==> config.mk <==
export PLATFORM = asap7
export DESIGN_NAME = counter_step_ctrl
export DESIGN_NICKNAME = d
export VERILOG_FILES = /design/src/rtl/counter_step_ctrl.sv
export SDC_FILE = /design/constraint.sdc
export NUM_CORES = 1
export LEC_CHECK = 0
export BUFFER_PORTS_ARGS = -buffer_cell BUFx2_ASAP7_75t_R
export CAP_MARGIN = 20
export CORE_ASPECT_RATIO = 0.7
export CORE_UTILIZATION = 40
export CORNER = WC
export CTS_BUF_LIST = BUFx16f_ASAP7_75t_R
export DETAILED_ROUTE_END_ITERATION = 10
export PLACE_DENSITY_LB_ADDON = 0.12
export SLEW_MARGIN = 0
export SYNTH_ARGS = -nofsm -noshare
export SYNTH_HDL_FRONTEND = slang
export SYNTH_SLANG_ARGS = --single-unit
==> constraint.sdc <==
# times in ps, capacitances in fF
create_clock -name clk -period 550 [get_ports clk]
set_input_delay 0 -clock clk [delete_from_list [all_inputs] [get_ports clk]]
set_output_delay 0 -clock clk [all_outputs]
set_load 5 [all_outputs]
==> src/rtl/counter_step_ctrl.sv <==
// rtl/counter_step_ctrl.sv - button conditioning and step/auto-repeat sequencing for counter_updown
// Optional carry counting on wrap_cnt is built when CTRL_WRAP_CNT_EN is defined.
module counter_step_ctrl #(
  parameter int DEB_CYCLES    = 1000000,
  parameter int HOLD_CYCLES   = 25000000,
  parameter int REPEAT_CYCLES = 5000000,
  parameter int TW            = 25
) (
  input  logic       clk,
  input  logic       rst,
  input  logic       btn_up,
  input  logic       btn_down,
  input  logic       btn_pause,
  input  logic       c_in,
  output logic [1:0] key,
  output logic       pause,
  output logic       rpt_active,
  output logic [7:0] wrap_cnt
);

  localparam logic [TW-1:0] DEB_LAST  = TW'(DEB_CYCLES - 1);
  localparam logic [TW-1:0] HOLD_LAST = TW'(HOLD_CYCLES - 1);
  localparam logic [TW-1:0] REP_LAST  = TW'(REPEAT_CYCLES - 1);

  typedef enum logic [1:0] {IDLE, HOLD, RPT, WAIT_REL} state_t;

  // Bit order for the conditioned buttons: 0 = up, 1 = down, 2 = pause.
  logic [2:0]    raw;
  logic [2:0]    sync1;
  logic [2:0]    sync2;
  logic [2:0]    deb;
  logic [TW-1:0] deb_cnt [3];

  state_t        state;
  logic          dir;
  logic [TW-1:0] timer;
  logic          pause_deb_q;

  logic          up;
  logic          dn;
  logic          pause_rise;
  logic          held;
  logic          other;
  logic [1:0]    step_key;

  assign raw = {btn_pause, btn_down, btn_up};

  always_ff @(posedge clk or posedge rst) begin
    if (rst) begin
      sync1 <= '0;
      sync2 <= '0;
      deb   <= '0;
      for (int i = 0; i < 3; i++) deb_cnt[i] <= '0;
    end else begin
      sync1 <= raw;
      sync2 <= sync1;
      for (int i = 0; i < 3; i++) begin
        if (sync2[i] == deb[i]) begin
          deb_cnt[i] <= '0;
        end else if (deb_cnt[i] == DEB_LAST) begin
          deb[i]     <= sync2[i];
          deb_cnt[i] <= '0;
        end else begin
          deb_cnt[i] <= deb_cnt[i] + 1'b1;
        end
      end
    end
  end

  assign up         = deb[0];
  assign dn         = deb[1];
  assign pause_rise = deb[2] & ~pause_deb_q;
  assign held       = dir ? dn : up;
  assign other      = dir ? up : dn;
  assign step_key   = dir ? 2'b10 : 2'b01;

  // A pause edge or an active pause overrides any step decision in the same cycle.
  always_ff @(posedge clk or posedge rst) begin
    if (rst) begin
      state       <= IDLE;
      dir         <= 1'b0;
      timer       <= '0;
      key         <= 2'b00;
      pause       <= 1'b0;
      rpt_active  <= 1'b0;
      pause_deb_q <= 1'b0;
    end else begin
      key         <= 2'b00;
      pause_deb_q <= deb[2];
      if (pause_rise) pause <= ~pause;
      if (pause || pause_rise) begin
        state      <= WAIT_REL;
        timer      <= '0;
        rpt_active <= 1'b0;
      end else begin
        case (state)
          IDLE: begin
            if (up && dn) begin
              state <= WAIT_REL;
            end else if (up || dn) begin
              key   <= up ? 2'b01 : 2'b10;
              dir   <= dn;
              timer <= '0;
              state <= HOLD;
            end
          end
          HOLD: begin
            if (!held || other) begin
              state <= WAIT_REL;
            end else if (timer == HOLD_LAST) begin
              key        <= step_key;
              timer      <= '0;
              state      <= RPT;
              rpt_active <= 1'b1;
            end else begin
              timer <= timer + 1'b1;
            end
          end
          RPT: begin
            if (!held || other) begin
              state      <= WAIT_REL;
              rpt_active <= 1'b0;
            end else if (timer == REP_LAST) begin
              key   <= step_key;
              timer <= '0;
            end else begin
              timer <= timer + 1'b1;
            end
          end
          default: begin
            if (!up && !dn) state <= IDLE;
          end
        endcase
      end
    end
  end

`ifdef CTRL_WRAP_CNT_EN
  always_ff @(posedge clk or posedge rst) begin
    if (rst) begin
      wrap_cnt <= 8'd0;
    end else if (c_in && !pause && (wrap_cnt != 8'hFF)) begin
      wrap_cnt <= wrap_cnt + 8'd1;
    end
  end
`else
  logic unused_c_in;
  assign unused_c_in = c_in;
  assign wrap_cnt    = 8'd0;
`endif

endmodule
==> results.md, run 1 <==
- The min-delay analysis places its worst path in the category input pin to async pin.
- Sorting the synthesized cells by area gives the leading types as DFFASRHQNx1_ASAP7_75t_R, AND3x1_ASAP7_75t_R, NAND2x1_ASAP7_75t_R.
- The cell that appears most often on the critical path is OR5x1_ASAP7_75t_R.
- The average instance area after synthesis is 0.149 um^2.
- The slowest stage of the critical path belongs to the cell DFFASRHQNx1_ASAP7_75t_R.
- Before antenna repair, the detailed router went through 4 iterations.
- At the end of routability-driven placement, the weighted congestion stood at 0.575.
- The total of buffers placed on input and output ports is 8.
- The first global-routing pass estimated 2.57 mm of wire.
- The worst-case clock skew is 7.78 ps.
- Timing analysis after detailed placement gives a worst setup slack of 1.15 ps.
- The share of the synthesized area in the top cell type is 50.3%.
- For the worst setup path, the data arrival time is 583 ps.
- The setup slack after layout is 11.4 ps.
- Of all nets on the critical path, the largest fanout is 6.
- Summing all non-filler instances in the final layout gives an area of 105 um^2.
- The final wirelength is 1.55 mm.
- The count of different cell masters after synthesis is 27.
- The CTS buffer count is 17.
- In this run, the number of DRC markers left after iteration 0 of detailed routing was 211.
- For this run, the register share of the synthesized area comes to 50.3%.
- The signal on the critical path passes through OR5x1 -> OR5x1 -> OR5x1 -> BUFx6f -> OR4x1 -> NAND2x1 -> AND3x1.
- For the finished layout, the period the worst path requires is 539 ps.
- The checks that failed: negative hold slack.
- Among all flip-flop cells after synthesis, the most frequent one is DFFASRHQNx1_ASAP7_75t_R.
- The residual DRC count is 0.
- The count of nets left with antenna violations once routing finished came out at 0.
- In this design, the stage delay of the slowest critical-path cell is 90 ps.
- IR analysis of the VDD net gives a maximum drop of 2.74 mV.
- The synthesized netlist occupies a cell area of 88.1 um^2.
- For this configuration, the core starts out at a cell density of 41.0%.
- The core utilization of the finished layout is 48.6%.
- The cell row count is 45.
- The buffer depth of the longest clock path is 2.
- The sort of element at the end of the critical path is a flip-flop.
- Headroom to the max-slew limit came out at 21.4%.
- The area growth from synthesis to layout is 18.7%.
- After clock tree synthesis, the clock-pin slew on the worst setup and hold paths is 16 ps.
- In this run the count of I/O pins placed on the die edge is 18.
- The number of hold violations in the final report is 7.
- Synthesis produced 590 cells.
- The average wire per cell in the routed design is 1.80 um.
- The count of warnings emitted by yosys is 1.
- Dividing the detail-routed via count by the number of cells gives 6.95.
- Entering global routing, the biggest net connects 79 pins.
- The die outline width is 19.7 um.
- The static power due to leakage is 1130 nW.
- The later pin in the worst-skew pair is clocked with a latency of 83 ps.
- The power density over the cells is 3900 nW/um^2.
- The synthesized netlist devotes 11.2% of its cell area to compound gates.
- In the final design database the tool counted 762 nets.
- For this block, the via count after detailed routing is 5971.
- The synthesized-area fraction occupied by xor and xnor cells is 3.09%.
- The number of levels in the clock H-tree is 4.
- The die covers 285 um^2.
- Setup repair after global routing could not meet its margin everywhere.
- STA classifies the critical path startpoint as a flip-flop.
- The kind of critical path is flip-flop to flip-flop.
- The overall overflow remaining after global route is 0.
- The placement-stage cell area is 96.9 um^2.
- For this run, asynchronously set or reset flops after synthesis account for 100%.
- Power comes to 0.408 mW.
- The final-report max-slew violation count is 0.
- The clock net in this run drives a total of 117 sinks.
- TritonCTS built the clock tree.
- The via count of the first global-routing pass is 5405.
- The fraction of final layout cells sized beyond drive strength 1 is 27.6%.
- After Yosys synthesis, and, or, nand and nor cells account for 29.2% of the synthesized area.
- The count of antenna diodes in the layout is 0.
- The total routing usage reported by global routing is 6.97%.
- The measured slew at the worst slew-check pin is 251 ps.
- The die is 14.4 um tall.
- The total of endpoints with negative setup slack in the final report is 0.
- The most common cell in the synthesized netlist is DFFASRHQNx1_ASAP7_75t_R.
- The adder-cell share of the synthesized area is 0%.
- The synthesized design spends more area on one cell type than any other, namely DFFASRHQNx1_ASAP7_75t_R.
- Synthesis inferred 117 register bits.
- The core region is 215 um^2.
- The buffer cell driving the clock tree root is BUFx16f_ASAP7_75t_R.
- By area, the combinational part of the netlist is dominated by simple AND/OR/NAND/NOR gates.
- Across all hold checks on the routed design, the worst slack comes to -6.22 ps.
- The run finished, with violations left.
- Data on the critical path is required at its endpoint by 595 ps.
- The commonest cells after synthesis are DFFASRHQNx1_ASAP7_75t_R, AND3x1_ASAP7_75t_R, NAND2x1_ASAP7_75t_R, BUFx2_ASAP7_75t_R, OR3x1_ASAP7_75t_R.
- The peak clock frequency supported by timing is 1860 MHz.
- The filler cells instantiated in the layout total 1090.
- The number of max-cap violations is 0.
- Detailed placement ended at an HPWL of 1.06 mm.
- The share of the clock period used by the worst path after layout is 97.9%.
## cell families (layout without fill, tap and decap cells)
family	after synthesis	after routing
AO/OA/AOI/OAI	86	86
XOR/XNOR	17	17
buffers and inverters	87	143
flip-flops	117	117
other	2	125
AND/OR/NAND/NOR	281	281
## metrics by stage
stage	TNS (ps)	std cells
floorplan	-246	713
global placement	0	812
finish	0	859
global route	-0.218	859
detailed placement	0	812
CTS	0	858
## power breakdown
part,switching [mW],internal (mW)
Clock,0.0988,0.173
Combinational,0.0147,0.00531
Sequential,0.000904,0.113
## worst max-delay path: cells and delay by family, from the launching register on
kind | cells | cell delay, ps
buf+inv | 1 | 40
simple gates | 6 | 372
flops | 1 | 90
## repair_timing
action,CTS,global route
endpoints found under the setup margin,1,4
setup buffers,1,1
gates resized for setup,0,1
endpoints found under the hold margin,79,0
hold buffers,13,0
pin swaps,4,4
## cells in the final DEF, fill, tap and decap left out, types with 5 or more instances in the layout
cell type / count
DFFASRHQNx1_ASAP7_75t_R: 117
TIEHIx1_ASAP7_75t_R: 117
BUFx2_ASAP7_75t_R: 66
AND3x1_ASAP7_75t_R: 65
NAND2x1_ASAP7_75t_R: 55
OR3x1_ASAP7_75t_R: 43
INVx1_ASAP7_75t_R: 39
OR2x2_ASAP7_75t_R: 34
OAI21x1_ASAP7_75t_R: 34
OA211x2_ASAP7_75t_R: 26
OR4x1_ASAP7_75t_R: 19
AND2x2_ASAP7_75t_R: 19
AND4x1_ASAP7_75t_R: 17
BUFx16f_ASAP7_75t_R: 17
XOR2x2_ASAP7_75t_R: 15
OR5x1_ASAP7_75t_R: 13
OA21x2_ASAP7_75t_R: 10
NOR2x1_ASAP7_75t_R: 10
AO21x1_ASAP7_75t_R: 8
TIELOx1_ASAP7_75t_R: 8
AOI21x1_ASAP7_75t_R: 6
INVx4_ASAP7_75t_R: 5
## final timing paths
check / from / to / slack (ps) / cells after the start
hold / removal: rst / deb_cnt[43] / -6 / 3
hold reg to reg: sync1[1] / sync2[1] / 63 / 1
max in group asynchronous: rst / deb_cnt[52] / 363 / 4
min in group clk: btn_pause / sync1[2] / 24 / 5
setup reg to reg: deb_cnt[54] / deb_cnt[69] / 11 / 7
setup / recovery: deb_cnt[54] / deb_cnt[69] / 11 / 7
## area by class of cell
| cell class | instances | area, um^2 | area share [%] |
|---|---|---|---|
| clock inverter | 15 | 1.14 | 1.09 |
| timing repair buffer | 72 | 5.45 | 5.21 |
| multi-input combinational | 384 | 38.3 | 36.7 |
| inverter | 39 | 1.76 | 1.69 |
| clock buffer | 17 | 5.45 | 5.21 |
| tap | 90 | 2.62 | 2.51 |
| tie | 125 | 5.47 | 5.23 |
| sequential | 117 | 44.4 | 42.4 |
## flip-flops by register name, indices dropped and copies added, names as in the netlist, 2 cells and up
name and cells:
deb 3, sync2 3, sync1 3, state 2
timer 25, key 2, deb_cnt 75
## per-layer routing
| layer | vias to the layer above | GRT usage (%) | wire length, um |
|---|---|---|---|
| M2 | 3461 | 17.8 | 699 |
| M1 | 2246 | - | - |
| M6 | 0 | 0 | 0 |
| M3 | 244 | 12.3 | 719 |
| M7 | - | 0 | 0 |
| M5 | 0 | 1.92 | 24 |
| M4 | 20 | 2.48 | 104 |
Power figures use the tool's default switching activity.
==> run 2, diff against run 1 <==
--- a/config.mk
+++ b/config.mk
@@ -8,7 +8,7 @@
 export BUFFER_PORTS_ARGS = -buffer_cell BUFx2_ASAP7_75t_R
 export CAP_MARGIN = 20
 export CORE_ASPECT_RATIO = 0.7
-export CORE_UTILIZATION = 40
+export CORE_UTILIZATION = 50
 export CORNER = WC
 export CTS_BUF_LIST = BUFx16f_ASAP7_75t_R
 export DETAILED_ROUTE_END_ITERATION = 10
==> results.md, run 2 (synthesis gave the netlist of run 1 again) <==
- The CTS buffer count is 17 (unchanged).
- The peak clock frequency supported by timing is 1870 MHz (+0.67%).
- The register containing the most flip-flops in the final layout is deb_cnt.
- The starting density of the core is 51.6% (+11 points).
- The net switching power is 0.119 mW (+4.5%).
- The number of buffer and inverter stages on the critical path was 1 (unchanged).
- The worst hold slack across all endpoints was 5.23 ps (+11.5 ps).
- The residual DRC count is 0 (unchanged).
- The total of buffers placed on input and output ports is 8 (unchanged).
- The fraction of final layout cells sized beyond drive strength 1 is 27.8% (+0.28 points).
- The final-report max-slew violation count was 0 (unchanged).
- The number of hold violations in the final report is 0 (-7).
- The number of flip-flops in the largest register came to 75 (unchanged).
- The core region area is 171 um^2 (-21%).
- The placement-stage cell area came to 96.7 um^2 (-0.24%).
- The total vias in the final route is 6001 (+0.50%).
- The die outline width is 17.9 um (-9.5%).
- The flow ran to the end, and the final reports show no timing, DRC or antenna violations.
- The switching part of the total is 28.8% (+0.71 points).
- The number of nets at the end of the flow is 765 (+0.39%).
- The measured slew at the worst slew-check pin came to 264 ps (+12.5 ps).
- The worst-case clock skew is 9.14 ps (+1.36 ps).
- The classification of the worst-slack hold path is input pin to async pin.
- The number of nets with antenna violations after routing was 0 (unchanged).
- The share of total power in the clock network came to 67.4% (+0.6 points).
- The routability congestion estimate is 0.561 (-2.4%).
- The endpoint required time on the critical path is 595 ps (about the same).
- The nature of the critical path startpoint is a flip-flop.
- The delay contributed by the slowest stage of the critical path was 88 ps (-2 ps).
- The critical path in this run is classified as flip-flop to flip-flop.
- The vertical die dimension is 13.1 um (-9.1%).
- The clock transition time at the flip-flop clock pins of the worst setup and hold paths is 17 ps (about the same).
- Setup repair after global routing could not meet its margin everywhere.
- The static power due to leakage is 1130 nW (+0.42%).
- The via count of the first global-routing pass came to 5431 (+0.48%).
- The final wirelength is 1.49 mm (-4.0%).
- The peak ir drop on the vdd network came to 3.74 mV (+37%).
- The number of levels in the clock H-tree is 4 (unchanged).
- The average wire per cell in the routed design is 1.74 um (-3.2%).
- TritonCTS built the clock tree.
- The first-pass GRT wire length came to 2.48 mm (-3.4%).
- The proportion of power drawn by combinational gates is 4.9% (-0.2 points).
- The worst-path maximum fanout is 6 (unchanged).
- The critical path data arrival time was 580 ps (-4 ps).
- The count of antenna diodes in the layout was 0 (unchanged).
- The total clock sinks is 117 (unchanged).
- The total iterations of the first detailed-routing run is 4 (unchanged).
- Compared with the post-synthesis result, the final layout area differs by 18.9%.
- The headroom to the max-slew limit came to 17.5% (-3.9 points).
- The number of max-cap violations was 0 (unchanged).
- The buffer cell driving the clock tree root is BUFx16f_ASAP7_75t_R.
- The maximum number of pins on one net before global-route repair is 87 (+10%).
- The internal power is 0.295 mW (+0.87%).
- The overall overflow remaining after global route was 0 (unchanged).
- The cell with the largest stage delay on the worst path is DFFASRHQNx1_ASAP7_75t_R.
- The clock latency on the worst-skew pair is 83 ps (about the same).
- The share of the clock period used by the worst path after layout is 97.3% (-0.66 points).
- The buffer depth of the longest clock path is 2 (unchanged).
- STA classifies the critical path endpoint as a flip-flop.
- Among cell families on the critical path, the largest total delay comes from simple AND/OR/NAND/NOR gates.
- The top-level I/O count was 18 (unchanged).
- The largest registers in the layout are deb_cnt: 75 flops, timer: 25 flops.
- The final critical path time including I/O delays and setup is 535 ps (-3.60 ps).
- The signal on the critical path passes through OR5x1 -> OR5x1 -> OR5x1 -> BUFx3 -> OR4x1 -> NAND2x1 -> AND3x1.
- The core utilization of the finished layout is 61.3% (+13 points).
- The mean number of vias per cell was 7.04 (+1.3%).
- The post-detailed-placement half-perimeter wirelength is 1.00 mm (-5.7%).
- The initial detailed-routing violation count is 159 (-25%).
- The cell row count is 40 (-11%).
- The library cells used most frequently in the layout, excluding fill and tap cells, are DFFASRHQNx1_ASAP7_75t_R, TIEHIx1_ASAP7_75t_R, BUFx2_ASAP7_75t_R.
- The power density over the cells is 3960 nW/um^2 (+1.6%).
- The total of endpoints with negative setup slack in the final report was 0 (unchanged).
- The most numerous cell type found on the critical path is OR5x1_ASAP7_75t_R.
- The total routing usage reported by global routing is 8.05% (+1.1 points).
- The sequential power share is 27.6% (-0.5 points).
- The fill cell total of the finished layout is 882 (-19%).
- The final instance area came to 105 um^2 (+0.22%).
- The total die area is 234 um^2 (-18%).
-- run 2: changes by cell type in the layout (fill, tap and decap cells not counted) --
cell / change
BUFx6f_ASAP7_75t_R: -1
BUFx3_ASAP7_75t_R: -1
CKINVDCx5p33_ASAP7_75t_R: +1
BUFx2_ASAP7_75t_R: +5
INVx4_ASAP7_75t_R: -3
INVx2_ASAP7_75t_R: -3
INVx5_ASAP7_75t_R: +5
-- run 2: power by group through the flow --
stage	clock [mW]	combinational, mW	sequential [mW]
floorplan	0	0.0157	0.117
global placement	0	0.0189	0.117
detailed placement	0	0.0190	0.117
CTS	0.283	0.0202	0.115
global route	0.291	0.0221	0.115
finish	0.280	0.0205	0.115
-- run 2: final cells by class --
class,count,area (um^2),area share [%]
timing repair buffer,75,5.58,5.33
sequential,117,44.4,42.3
inverter,39,1.76,1.68
clock buffer,17,5.45,5.20
tie,125,5.47,5.22
multi-input combinational,384,38.3,36.6
tap,80,2.33,2.23
clock inverter,15,1.53,1.46
-- run 2: tightest hold or removal path, stage by stage --
cell and delay, ps:
BUFx2_ASAP7_75t_R 23, BUFx2_ASAP7_75t_R 32, INVx5_ASAP7_75t_R 80
-- run 2: timing repair --
item                                    in CTS  in global routing
setup buffers                                2                  1
hold buffers                                13                  0
hold endpoints to repair                    88                  0
endpoints found under the setup margin       1                  1
resized for setup                            1                  0
pin swaps                                    3                  4
-- run 2: through the flow --
stage	instances	total power, mW	setup slack [ps]	setup TNS (ps)
3_5_place_dp	804	0.136	6.09	0
5_1_grt	852	0.428	-2.06	-2.06
2_1_floorplan	713	0.133	-52.4	-246
4_1_cts	851	0.418	1.87	0
3_3_place_gp	804	0.136	10.7	0
6_report	852	0.415	15.0	0
-- run 2: metal layers --
layer  wire, um  up-vias  global-route usage [%]
M7            0        -                       0
M6            0        0                       0
M5           20        0                    1.78
M4          113       23                    2.59
M3          713      272                    15.1
M2          638     3454                    20.3
M1            -     2252                       -
-- run 2: final timing paths --
| check | from | end | slack [ps] | depth (start not counted) |
|---|---|---|---|---|
| setup / recovery | deb_cnt[53] | deb_cnt[69] | 15 | 7 |
| hold / removal | rst | sync1[1] | 5 | 3 |
| setup reg to reg | deb_cnt[53] | deb_cnt[69] | 15 | 7 |
| hold reg to reg | sync1[1] | sync2[1] | 70 | 1 |
| max in group asynchronous | rst | deb[0] | 367 | 4 |
| min in group clk | btn_down | sync1[1] | 23 | 5 |
==> run 3, diff against run 2 <==
--- a/config.mk
+++ b/config.mk
@@ -8,7 +8,7 @@
 export BUFFER_PORTS_ARGS = -buffer_cell BUFx2_ASAP7_75t_R
 export CAP_MARGIN = 20
 export CORE_ASPECT_RATIO = 0.7
-export CORE_UTILIZATION = 50
+export CORE_UTILIZATION = 45
 export CORNER = WC
 export CTS_BUF_LIST = BUFx16f_ASAP7_75t_R
 export DETAILED_ROUTE_END_ITERATION = 10
==> results.md, run 3 (synthesis gave the netlist of run 1 again) <==
- The starting density of the core came to 45.5% (-6.1 points).
- The source of the critical timing path is deb_cnt[50].
- The post-cts repair resize count is 0 (-1).
- The core region area is 194 um^2 (+13%).
- The largest registers in the layout are deb_cnt: 75 flops, timer: 25 flops.
- STA classifies the critical path startpoint as a flip-flop.
- The critical path is of the flip-flop to flip-flop type.
- The die outline width is 18.7 um (+4.8%).
- The total iterations of the first detailed-routing run is 4 (unchanged).
- The number of levels in the clock H-tree was 4 (unchanged).
- The final reports fail on negative setup slack.
- The overall overflow remaining after global route came to 0 (unchanged).
- The clock transition time at the flip-flop clock pins of the worst setup and hold paths was 16 ps (about the same).
- The number of cells after detailed placement came to 812 (+1.0%).
- The peak ir drop on the vdd network is 3.31 mV (-12%).
- The critical path data arrival time came to 599 ps (+19 ps).
- The number of max-cap violations is 0 (unchanged).
- The vertical die dimension is 13.7 um (+4.6%).
- The measured slew at the worst slew-check pin is 262 ps (-2.00 ps).
- The worst reg-to-reg setup slack is -2 ps (-17 ps).
- The total of endpoints with negative setup slack in the final report is 1 (+1).
- The worst-path maximum fanout came to 3 (-3).
- The capturing instance or port of the critical path is deb_cnt[74].
- The final wirelength is 1.45 mm (-2.1%).
- The average wire per cell in the routed design came to 1.68 um (-3.3%).
- The post-detailed-placement half-perimeter wirelength is 1.01 mm (+0.98%).
- The buffer depth of the longest clock path is 2 (unchanged).
- The mean number of vias per cell came to 6.85 (-2.8%).
- The count of placed standard cells in the final layout, fillers left out is 863 (+1.3%).
- The maximum number of pins on one net before global-route repair is 80 (-8.0%).
- The depth of the worst register-to-register path is 7 (unchanged).
- The via count of the first global-routing pass was 5266 (-3.0%).
- The setup slack after layout is -1.68 ps (-16.7 ps).
- The first-pass GRT wire length came to 2.45 mm (-1.3%).
- The final-report max-slew violation count was 0 (unchanged).
- The number of hold violations in the final report is 0 (unchanged).
- The total routing usage reported by global routing is 7.26% (-0.79 points).
- The endpoint required time on the critical path is 597 ps (+2 ps).
- The peak clock frequency supported by timing was 1810 MHz (-3.0%).
- The number of nets at the end of the flow is 771 (+0.78%).
- TritonCTS built the clock tree.
- The routability congestion estimate was 0.579 (+3.2%).
- The share of the clock period used by the worst path after layout is 100% (+3.0 points).
- The top-level I/O count came to 18 (unchanged).
- The top cell types in the final layout, fill and taps aside, are DFFASRHQNx1_ASAP7_75t_R, TIEHIx1_ASAP7_75t_R, BUFx2_ASAP7_75t_R.
- The worst-case clock skew is 8.45 ps (-0.689 ps).
- The total die area is 257 um^2 (+9.6%).
- The fraction of final layout cells sized beyond drive strength 1 is 28.1% (+0.21 points).
- The destination of the worst register-to-register timing path is deb_cnt[74].
- The number of nets with antenna violations after routing is 0 (unchanged).
- The total of buffers placed on input and output ports is 8 (unchanged).
- The sort of element at the end of the critical path is a flip-flop.
- The classification of the worst-slack hold path is input pin to async pin.
- The tree is rooted in a BUFx16f_ASAP7_75t_R.
- The clock latency on the worst-skew pair is 83 ps (about the same).
- The static power due to leakage came to 1130 nW (+0.24%).
- The worst hold slack across all endpoints is 14.7 ps (+9.50 ps).
- The total vias in the final route was 5908 (-1.5%).
- The sum of internal, switching and leakage power came to 0.400 mW (-3.6%).
- The number of flip-flops in the largest register was 75 (unchanged).
- The register containing the most flip-flops in the final layout is deb_cnt.
- The layout-stage area growth over the synthesis result is 19.0% (about the same).
- The total clock sinks came to 117 (unchanged).
- The count of antenna diodes in the layout is 0 (unchanged).
- The headroom to the max-slew limit is 18.2% (+0.62 points).
- The CTS buffer count came to 17 (unchanged).
- The final critical path time including I/O delays and setup came to 552 ps (+16.7 ps).
- The residual DRC count came to 0 (unchanged).
- The worst register-to-register path begins at deb_cnt[50].
- The flow ran to the end, but the final reports show violations.
- The initial detailed-routing violation count is 193 (+21%).
- The power density over the cells is 3820 nW/um^2 (-3.7%).
- The cell row count is 43 (+7.5%).
- Setup repair after global routing could not meet its margin everywhere.
==> run 3: critical path, cell delays in order (launching register included) <==
cell and delay, ps:
DFFASRHQNx1_ASAP7_75t_R 90, OR5x1_ASAP7_75t_R 82, OR5x1_ASAP7_75t_R 77, OR5x1_ASAP7_75t_R 86, BUFx3_ASAP7_75t_R 37, OR4x1_ASAP7_75t_R 64, XOR2x2_ASAP7_75t_R 53, AND2x2_ASAP7_75t_R 28
==> run 3: report_power, final <==
| part | internal (mW) | switching (mW) | total, mW |
|---|---|---|---|
| clock | 0.171 | 0.0932 | 0.265 |
| sequential | 0.114 | 0.000865 | 0.115 |
| combinational | 0.00569 | 0.0147 | 0.0211 |
| total | 0.290 | 0.109 | 0.400 |
==> run 3: worst min path at each step <==
stage,start,to,slack [ps]
after floorplan,btn_up,sync1[0],-19
final,rst,deb_cnt[43],15
after global placement,btn_down,sync1[1],7
after global routing,rst,deb_cnt[43],15
after detailed placement,btn_up,sync1[0],7
after CTS,btn_up,sync1[0],20
==> run 3: routing by layer <==
| metal | wire length [um] | track usage, % | up-vias |
|---|---|---|---|
| M2 | 666 | 19.0 | 3401 |
| M4 | 104 | 3.07 | 26 |
| M3 | 666 | 12.6 | 218 |
| M1 | - | - | 2263 |
| M7 | 0 | 0 | - |
| M6 | 0 | 0 | 0 |
| M5 | 17 | 1.50 | 0 |
==> run 3: timing repair <==
item	4_1_cts	5_1_grt
endpoints found under the setup margin	0	2
setup buffers	0	6
hold buffers	14	0
hold endpoints to repair	80	0
==> run 3: layout make-up <==
cell class,count,area [um^2]
Tie cell,125,5.47
Clock inverter,14,0.919
Clock buffer,17,5.45
Fill cell,1024,88.8
Timing Repair Buffer,81,6.11
Inverter,39,1.76
Tap cell,86,2.51
Sequential cell,117,44.4
Multi-Input combinational cell,384,38.3
==> run 3: metrics by stage <==
step	instance area, um^2	setup TNS, ps	util [%]	setup WS (ps)
2_1_floorplan	93.5	-246	-	-52.4
3_3_place_gp	97.0	0	50.1	9.23
3_5_place_dp	97.0	0	50.1	5.85
4_1_cts	104	0	53.9	2.88
5_1_grt	105	-18.9	54.2	-10.4
6_report	105	-1.68	54.2	-1.68
